===== config.mk =====
export PLATFORM = ihp-sg13g2
export DESIGN_NAME = midi_message_parser_flat
export DESIGN_NICKNAME = d
export VERILOG_FILES = /design/src/rtl/midi_message_parser_if.sv /design/src/rtl/midi_message_parser.sv /design/src/flat_wrapper.sv
export SDC_FILE = /design/constraint.sdc
export NUM_CORES = 1
export LEC_CHECK = 0
export BUFFER_PORTS_ARGS = -buffer_cell sg13g2_buf_2
export CAP_MARGIN = 20
export CORE_MARGIN = 30
export CORE_UTILIZATION = 55
export DETAILED_ROUTE_END_ITERATION = 8
export PLACE_DENSITY = 0.74
export SLEW_MARGIN = 20
export SYNTH_ARGS = -nofsm -noshare
export SYNTH_HDL_FRONTEND = slang
export SYNTH_SLANG_ARGS = --single-unit

===== constraint.sdc =====
create_clock -name clock_50_000_000 -period 2.2 [get_ports clock_50_000_000]
set_input_delay 0.44 -clock clock_50_000_000 [delete_from_list [all_inputs] [get_ports clock_50_000_000]]
set_output_delay 0.44 -clock clock_50_000_000 [all_outputs]
set_load 0.03 [all_outputs]

===== src/rtl/midi_message_parser_if.sv =====
// MIDI message types and the byte-in / message-out bundle of the parser.
// Handshake: byte_in is valid only in a cycle where byte_ready is high; message
// is valid only in the single cycle message_ready is high. Neither direction has
// backpressure, so each strobe is consumed in the cycle it appears.
package MIDI;
   typedef struct packed {
      logic [3:0] message_type;
      logic [6:0] data_byte1;
      logic [6:0] data_byte2;
   } message_t;

   localparam logic [3:0] NOTE_OFF         = 4'h8;
   localparam logic [3:0] NOTE_ON          = 4'h9;
   localparam logic [3:0] POLY_PRESSURE    = 4'hA;
   localparam logic [3:0] CONTROL_CHANGE   = 4'hB;
   localparam logic [3:0] PROGRAM_CHANGE   = 4'hC;
   localparam logic [3:0] CHANNEL_PRESSURE = 4'hD;
   localparam logic [3:0] PITCH_BEND       = 4'hE;
endpackage

interface midi_message_parser_if;
   logic [7:0]     byte_in;
   logic           byte_ready;
   MIDI::message_t message;
   logic           message_ready;
   logic           sysex_active;
   logic [1:0]     parser_state;   // debug view of the parser state register

   // Byte source / message sink side.
   modport master (
      output byte_in, byte_ready,
      input  message, message_ready, sysex_active, parser_state
   );

   // Parser side.
   modport slave (
      input  byte_in, byte_ready,
      output message, message_ready, sysex_active, parser_state
   );
endinterface


===== src/rtl/midi_message_parser.sv =====
// MIDI channel-voice message parser: running status, realtime pass-over,
// SysEx skipping, channel filter, NOTE_ON velocity 0 -> NOTE_OFF, and a
// timeout that abandons stale partial messages.
module midi_message_parser #(
   parameter int unsigned CHANNEL        = 0,
   parameter int unsigned OMNI           = 1,
   parameter int unsigned TIMEOUT_CYCLES = 50_000_000
) (
   input  logic                    clock_50_000_000,
   input  logic                    reset,
   midi_message_parser_if.slave    bus
);

   typedef enum logic [1:0] {
      IDLE    = 2'd0,
      WAIT_D1 = 2'd1,
      WAIT_D2 = 2'd2,
      SYSEX   = 2'd3
   } state_t;

   // Counter only has to hold TIMEOUT_CYCLES-1: expiry is detected one count early.
   localparam int unsigned CW = (TIMEOUT_CYCLES > 1) ? $clog2(TIMEOUT_CYCLES) : 1;
   localparam logic [CW-1:0] LIMIT = (TIMEOUT_CYCLES > 0) ? CW'(TIMEOUT_CYCLES - 1) : '0;
   localparam logic [3:0] CH = 4'(CHANNEL);

   state_t         state_q, state_d;
   logic           rs_valid_q, rs_valid_d;
   logic [3:0]     rs_type_q, rs_type_d;
   logic [3:0]     rs_chan_q, rs_chan_d;
   logic [6:0]     d1_q, d1_d;
   logic [CW-1:0]  cnt_q, cnt_d;
   MIDI::message_t message_q, message_d;
   logic           ready_q, ready_d;
   logic           sysex_q;

   logic           is_realtime;
   logic           take_d1;
   logic           emit;
   logic [6:0]     em_d1, em_d2;
   logic           accept;

   assign is_realtime = (bus.byte_in[7:3] == 5'b11111);
   assign accept      = (OMNI != 0) || (rs_chan_q == CH);

   // Next-state decode for one received byte, or timeout aging when no byte arrives.
   always_comb begin
      state_d    = state_q;
      rs_valid_d = rs_valid_q;
      rs_type_d  = rs_type_q;
      rs_chan_d  = rs_chan_q;
      d1_d       = d1_q;
      cnt_d      = cnt_q;
      message_d  = message_q;
      ready_d    = 1'b0;
      take_d1    = 1'b0;
      emit       = 1'b0;
      em_d1      = '0;
      em_d2      = '0;

      if (bus.byte_ready && !is_realtime) begin
         cnt_d = '0;
         if (bus.byte_in[7]) begin
            if (bus.byte_in < 8'hF0) begin
               rs_valid_d = 1'b1;
               rs_type_d  = bus.byte_in[7:4];
               rs_chan_d  = bus.byte_in[3:0];
               state_d    = WAIT_D1;
            end else if (bus.byte_in == 8'hF0) begin
               rs_valid_d = 1'b0;
               state_d    = SYSEX;
            end else begin
               rs_valid_d = 1'b0;
               state_d    = IDLE;
            end
         end else begin
            case (state_q)
               IDLE:    take_d1 = rs_valid_q;
               WAIT_D1: take_d1 = 1'b1;
               WAIT_D2: begin
                  emit    = 1'b1;
                  em_d1   = d1_q;
                  em_d2   = bus.byte_in[6:0];
                  state_d = IDLE;
               end
               default: ;   // SysEx payload is discarded
            endcase
            if (take_d1) begin
               if (rs_type_q == MIDI::PROGRAM_CHANGE || rs_type_q == MIDI::CHANNEL_PRESSURE) begin
                  emit    = 1'b1;
                  em_d1   = bus.byte_in[6:0];
                  em_d2   = '0;
                  state_d = IDLE;
               end else begin
                  d1_d    = bus.byte_in[6:0];
                  state_d = WAIT_D2;
               end
            end
         end
      end else if (!bus.byte_ready && TIMEOUT_CYCLES != 0 && state_q != IDLE) begin
         if (cnt_q >= LIMIT) begin
            state_d = IDLE;
            cnt_d   = '0;
         end else begin
            cnt_d = cnt_q + CW'(1);
         end
      end

      if (emit && accept) begin
         ready_d                = 1'b1;
         message_d.message_type = rs_type_q;
         message_d.data_byte1   = em_d1;
         message_d.data_byte2   = em_d2;
         if (rs_type_q == MIDI::NOTE_ON && em_d2 == 7'd0) begin
            message_d.message_type = MIDI::NOTE_OFF;
         end
      end
   end

   // State, running status, counter and registered outputs.
   always_ff @(posedge clock_50_000_000) begin
      if (reset) begin
         state_q    <= IDLE;
         rs_valid_q <= 1'b0;
         rs_type_q  <= '0;
         rs_chan_q  <= '0;
         d1_q       <= '0;
         cnt_q      <= '0;
         message_q  <= '0;
         ready_q    <= 1'b0;
         sysex_q    <= 1'b0;
      end else begin
         state_q    <= state_d;
         rs_valid_q <= rs_valid_d;
         rs_type_q  <= rs_type_d;
         rs_chan_q  <= rs_chan_d;
         d1_q       <= d1_d;
         cnt_q      <= cnt_d;
         message_q  <= message_d;
         ready_q    <= ready_d;
         sysex_q    <= (state_d == SYSEX);
      end
   end

   assign bus.message       = message_q;
   assign bus.message_ready = ready_q;
   assign bus.sysex_active  = sysex_q;
   assign bus.parser_state  = state_q;

endmodule


===== src/flat_wrapper.sv =====
// flat-port wrapper written by rule: the top's interface ports become plain ports
module midi_message_parser_flat 
#(
   parameter int unsigned CHANNEL        = 0,
   parameter int unsigned OMNI           = 1,
   parameter int unsigned TIMEOUT_CYCLES = 50_000_000
)
  (clock_50_000_000, reset, bus_byte_in, bus_byte_ready, bus_message, bus_message_ready, bus_sysex_active, bus_parser_state);
  midi_message_parser_if bus_i ();
  input  logic clock_50_000_000;
  input  logic reset;
  input wire logic [$bits(bus_i.byte_in)-1:0] bus_byte_in;
  input wire logic [$bits(bus_i.byte_ready)-1:0] bus_byte_ready;
  output wire logic [$bits(bus_i.message)-1:0] bus_message;
  output wire logic [$bits(bus_i.message_ready)-1:0] bus_message_ready;
  output wire logic [$bits(bus_i.sysex_active)-1:0] bus_sysex_active;
  output wire logic [$bits(bus_i.parser_state)-1:0] bus_parser_state;
  assign bus_i.byte_in = bus_byte_in;
  assign bus_i.byte_ready = bus_byte_ready;
  assign bus_message = bus_i.message;
  assign bus_message_ready = bus_i.message_ready;
  assign bus_sysex_active = bus_i.sysex_active;
  assign bus_parser_state = bus_i.parser_state;
  midi_message_parser #(.CHANNEL(CHANNEL), .OMNI(OMNI), .TIMEOUT_CYCLES(TIMEOUT_CYCLES)) u_core (.clock_50_000_000(clock_50_000_000), .reset(reset), .bus(bus_i));
endmodule

===== ihp-sg13g2_excerpts/config.mk =====
# Excerpt of ihp-sg13g2/config.mk
# A value set with ?= is a default, which the design's own settings replace.
export DONT_USE_CELLS += \
sg13g2_lgcp_1 \
sg13g2_sighold \
sg13g2_slgcp_1 \
sg13g2_dfrbp_2
export MIN_ROUTING_LAYER    ?= Metal2
export MAX_ROUTING_LAYER    ?= Metal5

===== ihp-sg13g2_excerpts/tech.lef =====
# Excerpt of ihp-sg13g2/lef/sg13g2_tech.lef
LAYER Metal2
  TYPE ROUTING ;
  DIRECTION VERTICAL ;
  PITCH 0.48 ;
  WIDTH 0.20 ;
END Metal2
LAYER Metal3
  TYPE ROUTING ;
  DIRECTION HORIZONTAL ;
  PITCH 0.42 ;
  WIDTH 0.20 ;
END Metal3
LAYER Metal4
  TYPE ROUTING ;
  DIRECTION VERTICAL ;
  PITCH 0.48 ;
  WIDTH 0.20 ;
END Metal4
LAYER Metal5
  TYPE ROUTING ;
  DIRECTION HORIZONTAL ;
  PITCH 0.42 ;
  WIDTH 0.20 ;
END Metal5
# Excerpt of ihp-sg13g2/lef/sg13g2_stdcell.lef
SITE CoreSite
  CLASS CORE ;
  SIZE 0.48 BY 3.78 ;
END CoreSite

===== ihp-sg13g2_excerpts/setRC.tcl =====
# Excerpt of ihp-sg13g2/setRC.tcl
# Resistance in kohm and capacitance in pF, per um of wire. Final timing uses extracted values instead.
set_layer_rc -layer Metal2 -resistance 2.53519E-03 -capacitance 1.69121E-04
set_layer_rc -layer Metal3 -resistance 1.54329E-03 -capacitance 1.82832E-04
set_layer_rc -layer Metal4 -resistance 6.31424E-04 -capacitance 1.66454E-04
set_layer_rc -layer Metal5 -resistance 6.84051E-04 -capacitance 8.57431E-05
set_wire_rc -signal -resistance 2.07259E-03 -capacitance 1.73072E-04
set_wire_rc -clock -resistance 2.48603E-03 -capacitance 1.44812E-04

===== ihp-sg13g2_excerpts/cells.lib =====
/* Excerpt of the cell library that the flow read, with its values unchanged. Cells: for some kinds
   of gate, the type with the most total area after synthesis (run 1). Some cells of the worst setup
   path after layout (run 1) are included. Delay tables are given for some arcs of that path, cut to
   the rows and columns near its slews and loads. Further tables are examples, with their first few
   index points only. Everything else is left out. */
/* ihp-sg13g2/lib/sg13g2_stdcell_typ_1p20V_25C.lib */
library (sg13g2_stdcell_typ_1p20V_25C) {
  delay_model : table_lookup;
  capacitive_load_unit (1,pf);
  leakage_power_unit : "1pW";
  time_unit : "1ns";
  voltage_unit : "1V";
  nom_temperature : 25;
  nom_voltage : 1.2;
  operating_conditions (sg13g2_stdcell_typ_1p20V_25C) {
    process : 1;
    temperature : 25;
    voltage : 1.2;
  }
  power_lut_template (POWER_7x7ds1) {
    variable_1 : input_transition_time;
    variable_2 : total_output_net_capacitance;
  }
  lu_table_template (TIMING_DELAY_7x7ds1) {
    variable_1 : input_net_transition;
    variable_2 : total_output_net_capacitance;
  }
  power_lut_template (passive_POWER_7x1ds1) {
    variable_1 : input_transition_time;
  }
  cell (sg13g2_buf_1) {
    area : 7.2576;
    pin (X) {
      direction : "output";
      function : "A";
      timing () {
        related_pin : "A";
        timing_sense : positive_unate;
        timing_type : combinational;
        cell_fall (TIMING_DELAY_7x7ds1) {
          index_1 ("0.0966, 0.174");
          index_2 ("0.0234, 0.039");
          values ( \
            "0.142136, 0.177085", \
            "0.163464, 0.198522" \
          );
        }
      }
    }
    pin (A) {
      direction : "input";
      capacitance : 0.00226339;
      rise_capacitance : 0.00229273;
      fall_capacitance : 0.00223405;
    }
  }
  cell (sg13g2_dfrbpq_1) {
    area : 48.9888;
    cell_leakage_power : 510.516;
    pin (Q) {
      direction : "output";
      function : "IQ";
      timing () {
        related_pin : "CLK";
        timing_sense : non_unate;
        timing_type : rising_edge;
        cell_rise (TIMING_DELAY_7x7ds1) {
          index_1 ("0.0186, 0.0966");
          index_2 ("0.001, 0.0234");
          values ( \
            "0.156312, 0.221556", \
            "0.193883, 0.259702" \
          );
        }
      }
    }
    pin (CLK) {
      direction : "input";
      capacitance : 0.00276968;
      rise_capacitance : 0.00296935;
      fall_capacitance : 0.00253673;
      internal_power () {
        rise_power (passive_POWER_7x1ds1) {
          index_1 ("0.0186, 0.0966");
          values ( \
            "0.0110468, 0.0106605" \
          );
        }
      }
    }
    pin (D) {
      direction : "input";
      capacitance : 0.00141962;
      rise_capacitance : 0.00140953;
      fall_capacitance : 0.00142972;
    }
    pin (RESET_B) {
      direction : "input";
      capacitance : 0.00508666;
      rise_capacitance : 0.00509659;
      fall_capacitance : 0.00507838;
    }
    ff (IQ,IQN) {
      clear : "RESET_B'";
      clocked_on : "CLK";
      next_state : "D";
    }
  }
  cell (sg13g2_nand3_1) {
    area : 9.072;
    pin (Y) {
      direction : "output";
      function : "!(A*B*C)";
      timing () {
        related_pin : "C";
        timing_sense : negative_unate;
        timing_type : combinational;
        cell_fall (TIMING_DELAY_7x7ds1) {
          index_1 ("0.0186, 0.0966");
          index_2 ("0.001, 0.0234, 0.039");
          values ( \
            "0.0571511, 0.192513, 0.285443", \
            "0.0828929, 0.223763, 0.317191" \
          );
        }
      }
    }
    pin (A) {
      direction : "input";
      capacitance : 0.00287977;
      rise_capacitance : 0.00291574;
      fall_capacitance : 0.0028438;
    }
    pin (B) {
      direction : "input";
      capacitance : 0.00300949;
      rise_capacitance : 0.00311491;
      fall_capacitance : 0.00290407;
    }
    pin (C) {
      direction : "input";
      capacitance : 0.00297917;
      rise_capacitance : 0.00310025;
      fall_capacitance : 0.00285809;
    }
  }
  cell (sg13g2_nor3_1) {
    area : 9.072;
    cell_leakage_power : 95.0841;
    pin (Y) {
      direction : "output";
      function : "!(A+B+C)";
      timing () {
        related_pin : "C";
        timing_sense : negative_unate;
        timing_type : combinational;
        cell_rise (TIMING_DELAY_7x7ds1) {
          index_1 ("0.0186, 0.0966");
          index_2 ("0.001, 0.0234, 0.039");
          values ( \
            "0.05497, 0.255903, 0.392517", \
            "0.079928, 0.28532, 0.42247" \
          );
        }
      }
      internal_power () {
        related_pin : "C";
        rise_power (POWER_7x7ds1) {
          index_1 ("0.0186, 0.0966");
          index_2 ("0.001, 0.0234");
          values ( \
            "0.00333837, 0.00370559", \
            "0.00318666, 0.00346449" \
          );
        }
      }
    }
    pin (A) {
      direction : "input";
      capacitance : 0.00301098;
      rise_capacitance : 0.00297013;
      fall_capacitance : 0.00305182;
    }
    pin (B) {
      direction : "input";
      capacitance : 0.00302226;
      rise_capacitance : 0.00301265;
      fall_capacitance : 0.00303188;
    }
    pin (C) {
      direction : "input";
      capacitance : 0.00289876;
      rise_capacitance : 0.00297618;
      fall_capacitance : 0.00282134;
    }
  }
  cell (sg13g2_xnor2_1) {
    area : 14.5152;
    cell_leakage_power : 194.767;
    pin (Y) {
      direction : "output";
      function : "!(A^B)";
      timing () {
        related_pin : "B";
        timing_sense : non_unate;
        timing_type : combinational;
        cell_fall (TIMING_DELAY_7x7ds1) {
          index_1 ("0.174, 0.3294");
          index_2 ("0.001, 0.0234");
          values ( \
            "0.0833229, 0.204682", \
            "0.103702, 0.256029" \
          );
        }
      }
    }
    pin (A) {
      direction : "input";
      capacitance : 0.00562179;
      rise_capacitance : 0.00565498;
      fall_capacitance : 0.0055886;
    }
    pin (B) {
      direction : "input";
      capacitance : 0.00508831;
      rise_capacitance : 0.00510961;
      fall_capacitance : 0.00506701;
    }
  }
}

======== Cells and area after synthesis (run 1), for the excerpt's cell types ========
instances and area
  library cell      number  total area (sq um)
  dfrbpq_1          60      2939.3
  nor3_1            40      362.9
  xnor2_1           20      290.3
  nand3_1           16      145.2
  buf_1             7       50.8
  other types (31)  174     1776.0
  total             317     5564.4

======== Cell delays on the worst setup path of the routed design (run 1) ========
With extracted wires. A load is pins plus wire; the timer also models wire resistance, so a delay can differ from the table's value at that load.
start of the path
  path type ............................... register to register
  launch clock arrival .................... 0.3264 ns
arc by arc
  library cell  pins      edges         input wire delay (ns)  input slew (ns)  load (pF)  arc delay (ns)
  dfrbpq_1      CLK to Q  rise to rise  0.0000                 0.0305           0.0204     0.2184
  and4_1        A to X    rise to rise  0.0001                 0.0899           0.0178     0.2039
  nand3_1       C to Y    rise to fall  0.0002                 0.0953           0.0164     0.1790
  buf_1         A to X    fall to fall  0.0002                 0.1581           0.0315     0.1770
  buf_1         A to X    fall to fall  0.0006                 0.1043           0.0318     0.1628
  nor4_1        C to Y    fall to rise  0.0004                 0.1044           0.0063     0.1867
  xnor2_1       B to Y    rise to fall  0.0001                 0.1865           0.0058     0.1115
  nor3_1        C to Y    fall to rise  0.0001                 0.0611           0.0036     0.0924
end of the path
  arrival ................................. 1.6597 ns
  data required time ...................... 2.3889 ns
  slack ................................... 0.7292 ns

==> impl_results.md, run 1 <==
* Max-Cap Viols at 0
* Sequential fraction of design power at 61.1%
* H-tree depth at 4
* Max Clock Skew at 5.40 ps
* Fraction of synthesized area in multiplexers at 2.28%
* CTS resizes at 0
* Final critical-path share of the clock period at 66.9%
* Longest individual stage delay on the worst path at 220 ps
* Total track usage at 5.38%
* Remaining DRCs at 0
* Post-CTS Setup Repair Bufs at 0
* Largest fanout on the critical path at 7
* Internal power contribution at 2.08 mW
* Total power after layout at 2.46 mW
* Logic gate share of total power at 4.2%
* Post-synthesis area per instance at 17.6 sq um
* Final total negative setup slack at 0 ps
* Startpoint kind of the worst setup timing path: flop
* Unrepaired setup endpoints after global routing: no
* Critical path endpoint category: flop
* Insertion delay to the later sink of the worst-skew pair at 330 ps
* Critical path's slowest cell: sg13g2_dfrbpq_1
* Routed length on Metal3 at 4050 microns
* Library cell occupying the most area in the post-synthesis netlist: sg13g2_dfrbpq_1
* Antenna violations before repair at 0
* Max-fanout violation count at 1
* Reg2reg setup slack at 730 ps
* Total congestion overflow at 0
* Area enclosed by the die boundary at 25800 sq um
* Horizontal die dimension at 161 microns
* Total count of max-transition violations in the final report at 0
* TritonCTS clock tree: built
* Maximum number of pins on one net before global-route repair at 17
* Seq/Total Area, Yosys at 52.8%
* Slew @ Worst Pin at 358 ps
* Worst path required time at 2390 ps
* First-pass DRT Iterations at 4
* Wire length of the first global-routing pass at 15700 microns
* Status: complete, but fails checks
* Beginning of the critical path: u_core.cnt_q[3]
* Final estimated routing congestion in global placement at 0.499
* Initial cell density of the core at 56.4%
* Number of hold violations in the final report at 0
* Final net count at 444
* Instance count of the mapped netlist at 317
* Port Buffer Count at 32
* Placed wire-length estimate at 7440 microns
* Worst Setup Path Type: reg -> reg
* Count of nets left with antenna violations after detail routing at 0
* Xor and xnor fraction of the mapped netlist area at 6.52%
* Worst setup margin at 729 ps
* Most common cell on crit path: sg13g2_buf_1
* Depth of the critical timing path with buffers and inverters included at 7
* Area taken by multi-input logic gates at 2360 sq um
* Commonest cells after routing, fill and taps aside: sg13g2_dfrbpq_1, sg13g2_tiehi, sg13g2_nor3_1, sg13g2_nand2_1, sg13g2_buf_2
* Synth top area share at 52.8%
* Switching part of the total at 15.3%
* Synthesis warning total at 1
* Power density relative to cell area at 370 nW/um^2
* Sum of routed wire length over all layers at 9720 microns
* Count of fill cells added during filler insertion at 489
* Data arrival time at the worst-slack endpoint at 1660 ps
* Critical path endpoint: u_core.cnt_q[14]
* Relative slew slack at 85.7%
* Top cell family by delay on the critical path: simple AND/OR/NAND/NOR gates
* Violated checks: fanout limit
* Clock transition at the register clock pins on the worst setup and hold paths after CTS at 30 ps
* Clock period minus worst slack at 1470 ps
* Crit Reg-Reg Startpoint: u_core.cnt_q[3]
* Root buffer cell: sg13g2_buf_4
* Post-synthesis instance area at 5560 sq um
* Area fraction in and, or, nand and nor cells after synthesis at 25.6%
* CTS buffer count at 17
* Area growth from synthesis to layout at 19.8%
* Share of post-route cells with drive strength above 1 at 12.9%
* Routed length on Metal2 at 5430 microns
* Number of antenna repair diodes at 0
* Dominant cells by area after synthesis: sg13g2_dfrbpq_1, sg13g2_nor3_1, sg13g2_xnor2_1
* Total number of vias at 2542
* Wire length per cell at 22.3 microns
* FF+latch area at 2940 sq um
* Switching power total at 0.377 mW
* # hold bufs at CTS at 0
* Post-synthesis compound-gate area fraction at 8.02%
* Count of clock tree sinks at 60
* Main combinational cell family by area after synthesis: simple AND/OR/NAND/NOR gates
* Crit-path cells: and4_1 > nand3_1 > buf_1 > buf_1 > nor4_1 > xnor2_1 > nor3_1
* Worst Reg2Reg Path Length in Cells at 7
* Deepest clock path buffer count at 2
* Area of the core at 9860 sq um
* Metal4 wire length at 210 microns
* Clk network pwr share at 34.7%
* Maximum clock frequency at 680 MHz
* Endpoints failing setup at 0
* Worst slack on hold paths at 287 ps
* DR iter-0 viols at 141
* Row cnt at 26
* Leakage component of the power at 229 nW
* Worst Hold Class: in -> reg
* Boundary Pins at 33
* Buf+Inv Stages, Crit Path at 2
* Post-synth top flop: sg13g2_dfrbpq_1
* Yosys reg bits at 60
* Minimum setup slack after placement at 548 ps
* Yosys cell types at 36
* Worst IR Drop VDD at 0.00374 V
* Reg-to-reg endpoint: u_core.cnt_q[14]
* Vias per inst at 5.84
* DIE HEIGHT at 161 microns
* Via count of the first global-routing pass at 2573
* Tapcells inserted at 0
[cells in the mapped netlist, drive strengths merged (6+ instances only)]
master  number
dfrbpq      60
nor3        41
nand2       32
a21oi       26
xnor2       20
buf         19
nand3       16
nor4        13
nor2        12
nor2b       11
a22oi        9
inv          8
mux2         7
nand4        7
o21ai        6
[flip-flops by register name (all words and copies together), names as in the netlist]
name / flops
u_core.bus.parser_state: 2
u_core.rs_valid_q: 1
u_core.rs_type_q: 4
u_core.bus.message_ready: 1
u_core.bus.sysex_active: 1
u_core.d1_q: 7
u_core.cnt_q: 26
u_core.bus.message: 18
[power groups by stage]
stage                     Combinational (mW)  Clock, mW  Sequential [mW]
after floorplan                       0.0604          0             1.53
after global placement                0.0992          0             1.52
after detailed placement               0.101          0             1.52
after CTS                              0.102      0.875             1.51
after global routing                   0.115      0.923             1.51
final                                  0.103      0.855             1.51
[cell families (layout without fill, tap and decap cells)]
family | count (synthesis) | after routing
AOI/OAI and AO/OA | 45 | 45
xor gates and xnor gates | 25 | 25
buffers and inverters | 27 | 86
DFF | 60 | 60
muxes | 7 | 7
other | 1 | 60
and+or+nand+nor | 152 | 152
[cell type report]
type                       count  share of cell area (%)
clock inverter                 4                   0.327
clock buffer                  17                    5.88
sequential                    60                    44.1
timing repair buffer          57                    7.08
inverter                       8                   0.653
multi-input combinational    229                    35.4
tie                           60                    6.53
[worst min path at each step]
stage	from	end	slack (ps)	cells past startpoint
floorplan	u_core.rs_type_q[0]	u_core.rs_type_q[0]	270	2
global placement	u_core.rs_type_q[0]	u_core.rs_type_q[0]	280	2
detailed placement	u_core.bus.message[14]	u_core.bus.message[14]	290	2
CTS	reset	u_core.d1_q[3]	290	2
global route	reset	u_core.d1_q[0]	270	2
finish	reset	u_core.d1_q[3]	290	2
[metrics by stage]
step,std cells,utilization (%),cell area [sq um]
after detailed placement,414,63.4,6250
after floorplan,376,-,5990
after global placement,414,63.4,6250
final,435,67.6,6660
after CTS,435,67.6,6660
after global routing,435,67.6,6660
[routing by layer]
metal / track usage [%] / share of wire [%] / up-vias
Metal1: - / - / 1345
Metal5: 0 / 0.33 / -
Metal3: 7.93 / 42 / 40
Metal4: 0 / 2.2 / 2
Metal2: 14.3 / 56 / 1155
Note: power is estimated with default switching activity, not from simulation.
==> run 2, diff against run 1 <==
--- a/config.mk
+++ b/config.mk
@@ -8,9 +8,9 @@
 export BUFFER_PORTS_ARGS = -buffer_cell sg13g2_buf_2
 export CAP_MARGIN = 20
 export CORE_MARGIN = 30
-export CORE_UTILIZATION = 55
+export CORE_UTILIZATION = 53
 export DETAILED_ROUTE_END_ITERATION = 8
-export PLACE_DENSITY = 0.74
+export PLACE_DENSITY = 0.75
 export SLEW_MARGIN = 20
 export SYNTH_ARGS = -nofsm -noshare
 export SYNTH_HDL_FRONTEND = slang
==> constraint.sdc (replaced) <==
create_clock -name clock_50_000_000 -period 1.2 [get_ports clock_50_000_000]
set_input_delay 0.24 -clock clock_50_000_000 [delete_from_list [all_inputs] [get_ports clock_50_000_000]]
set_output_delay 0.24 -clock clock_50_000_000 [all_outputs]
set_load 0.03 [all_outputs]
==> impl_results.md, run 2 (same netlist as run 1, synthesis figures left out) <==
* Status: complete, but fails checks
* Violated checks: fanout limit, setup timing
* Area of the core at 10400 sq um
* Total count of max-transition violations in the final report at 0
* Data arrival time at the worst-slack endpoint at 1430 ps
* Maximum number of pins on one net before global-route repair at 17
* Tapcells inserted at 0
* Final core utilization at 74.7%
* Port Buffer Count at 32
* CTS buffer count at 17
* Root buffer cell: sg13g2_buf_4
* Antenna violations before repair at 0
* Most common library cell in the layout ignoring fill and taps: sg13g2_buf_1
* Number of antenna repair diodes at 0
* Clock period minus worst slack at 1220 ps
* Deepest clock path buffer count at 2
* Total congestion overflow at 0
* Vias per inst at 5.64
* Max-Cap Viols at 0
* Startpoint kind of the worst setup timing path: flop
* Max-fanout violation count at 1
* DIE HEIGHT at 162 microns
* Worst path required time at 1410 ps
* Leakage component of the power at 212 nW
* DR iter-0 viols at 168
* Row cnt at 27
* Area enclosed by the die boundary at 26400 sq um
* Worst setup margin at -18.3 ps
* Largest reg by FF count: u_core.cnt_q
* Final critical-path share of the clock period at 102%
* FF+latch area at 2950 sq um
* Worst Reg2Reg Path Length in Cells at 7
* Worst Hold Class: in -> reg
* Total power after layout at 4.71 mW
* Worst Setup Path Type: reg -> reg
* Insertion delay to the later sink of the worst-skew pair at 330 ps
* Via count of the first global-routing pass at 2739
* Number of hold violations in the final report at 0
* Number of flip-flops under the largest register name at 26
* Area growth from synthesis to layout at 39.4%
* Count of clock tree sinks at 60
* Cell area after layout at 7750 sq um
* Wire length of the first global-routing pass at 16800 microns
* Unrepaired setup endpoints after global routing: yes
* Area taken by multi-input logic gates at 2660 sq um
* Final net count at 509
* # hold bufs at CTS at 0
* Commonest cells after routing, fill and taps aside: sg13g2_buf_1, sg13g2_tiehi, sg13g2_dfrbpq_1, sg13g2_buf_2, sg13g2_nand2_1
* Total track usage at 5.62%
* Sum of routed wire length over all layers at 11500 microns
* Critical path endpoint category: flop
* Endpoints failing setup at 11
* Share of post-route cells with drive strength above 1 at 24.1%
* Max Clock Skew at 5.49 ps
* H-tree depth at 4
* Power density relative to cell area at 607 nW/um^2
* Dpl cell area at 6710 sq um
* Maximum clock frequency at 821 MHz
* First-pass DRT Iterations at 4
* Initial cell density of the core at 53.6%
* Worst IR Drop VDD at 0.00646 V
* Clock transition at the register clock pins on the worst setup and hold paths after CTS at 30 ps
* Slew @ Worst Pin at 329 ps
* Worst hold path cell count at 2
* Count of fill cells added during filler insertion at 454
* Worst slack on hold paths at 69.2 ps
* Placed wire-length estimate at 8180 microns
* Final estimated routing congestion in global placement at 0.518
* Final total negative setup slack at -142 ps
* Largest fanout on the critical path at 8
* Count of nets left with antenna violations after detail routing at 0
* Relative slew slack at 86.9%
* TritonCTS clock tree: built
* Remaining DRCs at 0
* Total number of vias at 2880
* Wire length per cell at 22.6 microns
* Horizontal die dimension at 162 microns
* Boundary Pins at 33
[run 2: per-stage QoR]
stage / worst slack, ps / std cells
3_3_place_gp: -29.3 / 464
4_1_cts: 4.22 / 501
2_1_floorplan: 42.5 / 376
3_5_place_dp: -57.7 / 464
5_1_grt: -101 / 511
6_report: -18.3 / 511
[run 2: path summary, 6_finish.rpt]
kind	startpoint	endpoint	slack (ps)
hold reg to reg	u_core.bus.message[15]	u_core.bus.message[15]	290
setup reg to reg	u_core.cnt_q[14]	u_core.cnt_q[13]	-20
setup / recovery	u_core.cnt_q[14]	u_core.cnt_q[13]	-20
hold / removal	reset	u_core.d1_q[3]	70
[run 2: layer usage]
layer | up-vias | GRT usage [%] | routed length, microns
Metal1 | 1498 | - | -
Metal2 | 1288 | 16.0 | 6740
Metal3 | 94 | 7.43 | 4270
Metal4 | 0 | 0 | 525
Metal5 | - | 0 | 0
[run 2: worst max-delay path, cell delays in order, from the launching register on]
cell	delay [ps]
sg13g2_dfrbpq_1	190
sg13g2_and4_2	210
sg13g2_nand4_1	160
sg13g2_a21o_1	190
sg13g2_a21oi_2	110
sg13g2_buf_2	120
sg13g2_buf_8	90
sg13g2_nor3_1	40
[run 2: layout make-up]
cell class,count,area share (%)
Timing Repair Buffer,122,15.1
Clock buffer,28,6.08
Clock inverter,4,0.281
Inverter,8,0.562
Tie cell,60,5.62
Multi-Input combinational cell,229,34.3
Sequential cell,60,38.0
[run 2: timing repair]
action,in CTS,in global routing
hold endpoints to repair,0,0
setup buffers,5,13
pin swaps,1,29
gates resized for setup,6,54
endpoints found under the setup margin,24,37
[run 2: where the power goes]
part	internal [mW]	switching, mW
logic	0.0849	0.139
clock network	1.12	0.608
registers	2.75	0.0127
==> run 3, diff against run 2 <==
--- a/config.mk
+++ b/config.mk
@@ -5,12 +5,13 @@
 export SDC_FILE = /design/constraint.sdc
 export NUM_CORES = 1
 export LEC_CHECK = 0
+export ABC_AREA = 1
 export BUFFER_PORTS_ARGS = -buffer_cell sg13g2_buf_2
 export CAP_MARGIN = 20
 export CORE_MARGIN = 30
-export CORE_UTILIZATION = 53
+export CORE_UTILIZATION = 52
 export DETAILED_ROUTE_END_ITERATION = 8
-export PLACE_DENSITY = 0.75
+export PLACE_DENSITY = 0.74
 export SLEW_MARGIN = 20
 export SYNTH_ARGS = -nofsm -noshare
 export SYNTH_HDL_FRONTEND = slang
==> impl_results.md, run 3 <==
* Power density relative to cell area at 643 nW/um^2
* Endpoint of the worst hold-timing path: u_core.rs_valid_q
* Critical path endpoint category: flop
* Root buffer cell: sg13g2_buf_4
* Total power after layout at 4.67 mW
* DIE HEIGHT at 158 microns
* Buf+Inv Stages, Crit Path at 3
* Count of nets left with antenna violations after detail routing at 0
* Violated checks: fanout limit, setup timing
* Total congestion overflow at 0
* DR iter-0 viols at 186
* Total track usage at 5.49%
* Max-fanout violation count at 1
* Area growth from synthesis to layout at 44.2%
* Placed wire-length estimate at 7250 microns
* Data arrival time at the worst-slack endpoint at 1560 ps
* Boundary Pins at 33
* Row cnt at 25
* Maximum number of pins on one net before global-route repair at 17
* Seq/Total Area, Yosys at 58.3%
* Slew @ Worst Pin at 247 ps
* Longest individual stage delay on the worst path at 190 ps
* Initial cell density of the core at 54.5%
* Final core utilization at 78.5%
* Endpoints failing setup at 17
* Deepest clock path buffer count at 2
* Vias per inst at 5.26
* Library cell occupying the most area in the post-synthesis netlist: sg13g2_dfrbpq_1
* Instance count of the mapped netlist at 317
* Top cell family by delay on the critical path: simple AND/OR/NAND/NOR gates
* Most common library cell in the layout ignoring fill and taps: sg13g2_buf_1
* Number of flip-flops under the largest register name at 26
* TritonCTS clock tree: built
* Switching part of the total at 15.8%
* Worst path required time at 1410 ps
* Unrepaired setup endpoints after global routing: yes
* Crit-path cells: inv_2 > nor3_2 > nand4_1 > nor3_2 > nand4_1 > buf_2 > buf_1 > nor3_2 > a21oi_1 > nor2_1
* Sequential fraction of design power at 59.0%
* Wire length per cell at 20.1 microns
* Worst setup margin at -142 ps
* Area enclosed by the die boundary at 25100 sq um
* Maximum clock frequency at 745 MHz
* H-tree depth at 4
* Number of hold violations in the final report at 0
* Reg-to-reg endpoint: u_core.cnt_q[21]
* Remaining DRCs at 0
* Horizontal die dimension at 158 microns
* Final net count at 515
* Switching power total at 0.737 mW
* Post-synth top flop: sg13g2_dfrbpq_1
* Max Clock Skew at 6.87 ps
* Status: complete, but fails checks
* Most common cell on crit path: sg13g2_nor3_2
* Startpoint kind of the worst setup timing path: flop
* Most frequently used cell type in the post-synthesis netlist: sg13g2_dfrbpq_1
* Insertion delay to the later sink of the worst-skew pair at 330 ps
* Worst Hold Class: in -> reg
* Worst slack on hold paths at 103 ps
* Worst Reg2Reg Path Length in Cells at 10
* Synthesis warning total at 1
* Synth top area share at 58.3%
* Commonest cells after routing, fill and taps aside: sg13g2_buf_1, sg13g2_tiehi, sg13g2_dfrbpq_1, sg13g2_buf_2, sg13g2_inv_1
* Worst IR Drop VDD at 0.00949 V
* Yosys reg bits at 60
* Number of antenna repair diodes at 0
* CTS buffer count at 17
* Antenna violations before repair at 0
* Worst Setup Path Type: reg -> reg
* Yosys cell types at 23
* Count of fill cells added during filler insertion at 381
* Post-synthesis area per instance at 15.9 sq um
* Synth top cells by count: sg13g2_dfrbpq_1, sg13g2_nand2_1, sg13g2_inv_1
* Clock period minus worst slack at 1340 ps
* Clk network pwr share at 36.9%
* Internal power contribution at 3.93 mW
* Max-Cap Viols at 0
* Hold wc startpoint: reset
* Clock transition at the register clock pins on the worst setup and hold paths after CTS at 30 ps
* Count of clock tree sinks at 60
* Reg2reg setup slack at -140 ps
* Crit Reg-Reg Startpoint: u_core.cnt_q[2]
* Leakage component of the power at 173 nW
* Share of post-route cells with drive strength above 1 at 25.7%
* Final estimated routing congestion in global placement at 0.487
* Largest fanout on the critical path at 4
* Post-synthesis instance area at 5040 sq um
* Total count of max-transition violations in the final report at 0
* Port Buffer Count at 32
* Final total negative setup slack at -1340 ps
* Logic gate share of total power at 4.1%
* Largest reg by FF count: u_core.cnt_q
* Total number of vias at 2717
* Final critical-path share of the clock period at 112%
* Sum of routed wire length over all layers at 10400 microns
* Critical path's slowest cell: sg13g2_dfrbpq_1
* Dominant cells by area after synthesis: sg13g2_dfrbpq_1, sg13g2_a21oi_1, sg13g2_nand2_1
* First-pass DRT Iterations at 6
* Relative slew slack at 90.1%
* Via count of the first global-routing pass at 2631
* Wire length of the first global-routing pass at 16000 microns
* Worst hold path cell count at 2
* Area of the core at 9250 sq um
* Tapcells inserted at 0
==> run 3: power by group through the flow <==
stage | combinational (mW) | sequential, mW | clock [mW]
after CTS | 0.173 | 2.75 | 1.75
after floorplan | 0.0819 | 2.79 | 0
after global placement | 0.158 | 2.78 | 0
after detailed placement | 0.161 | 2.78 | 0
after global routing | 0.211 | 2.76 | 1.84
final | 0.191 | 2.76 | 1.72
==> run 3: worst reg2reg max path, delay by kind of cell (launching register included) <==
| family | cells | stage delay [ps] |
|---|---|---|
| compound gates | 1 | 100 |
| buf+inv | 3 | 230 |
| flops | 1 | 190 |
| simple gates | 6 | 700 |
==> run 3: layout make-up <==
type / instances / area [sq um] / share of cell area, %
timing repair buffer: 117 / 1110 / 15.3
clock inverter: 4 / 21.8 / 0.300
tie: 60 / 435 / 5.99
inverter: 43 / 256 / 3.52
multi-input combinational: 205 / 2020 / 27.8
sequential: 60 / 2950 / 40.6
clock buffer: 28 / 472 / 6.49
==> run 3: worst max path at each step <==
stage	slack (ps)	depth (start not counted)	startpoint	endpoint
6_report	-140	10	u_core.cnt_q[2]	u_core.cnt_q[21]
5_1_grt	-260	9	u_core.cnt_q[1]	u_core.cnt_q[25]
4_1_cts	-120	10	u_core.cnt_q[1]	u_core.cnt_q[24]
3_5_place_dp	-180	10	bus_byte_ready	u_core.cnt_q[24]
3_3_place_gp	-120	10	bus_byte_ready	u_core.cnt_q[24]
2_1_floorplan	-140	9	u_core.cnt_q[0]	u_core.cnt_q[24]
==> run 3: routing by layer <==
metal | vias to the layer above | GRT usage, % | wire length (microns)
Metal5 | - | 0 | 11
Metal2 | 1205 | 15.9 | 6290
Metal4 | 2 | 0 | 304
Metal1 | 1431 | - | -
Metal3 | 79 | 7.08 | 3800
==> run 3: repair_timing <==
action,CTS,global route
gates cloned,0,0
hold buffers,0,0
pin swaps,9,9
gates resized for setup,30,46
setup endpoints to repair,28,50
setup buffers,13,10
==> run 3: cells by family (layout without fill, tap and decap cells) <==
family	after synthesis	in the layout	share of synthesized area, %
and+or+nand+nor	134	134	22.1
AOI/OAI and AO/OA	68	68	12.7
DFF	60	60	58.3
buffers and inverters	51	192	5.80
xor gates and xnor gates	3	3	0.864
other	1	60	0.144
==> run 3: stage by stage <==
step / std cells / instance area (sq um) / worst slack, ps
2_1_floorplan: 376 / 5470 / -136
3_3_place_gp: 468 / 6290 / -120
3_5_place_dp: 468 / 6290 / -182
4_1_cts: 510 / 6990 / -123
5_1_grt: 517 / 7260 / -265
6_report: 517 / 7260 / -142
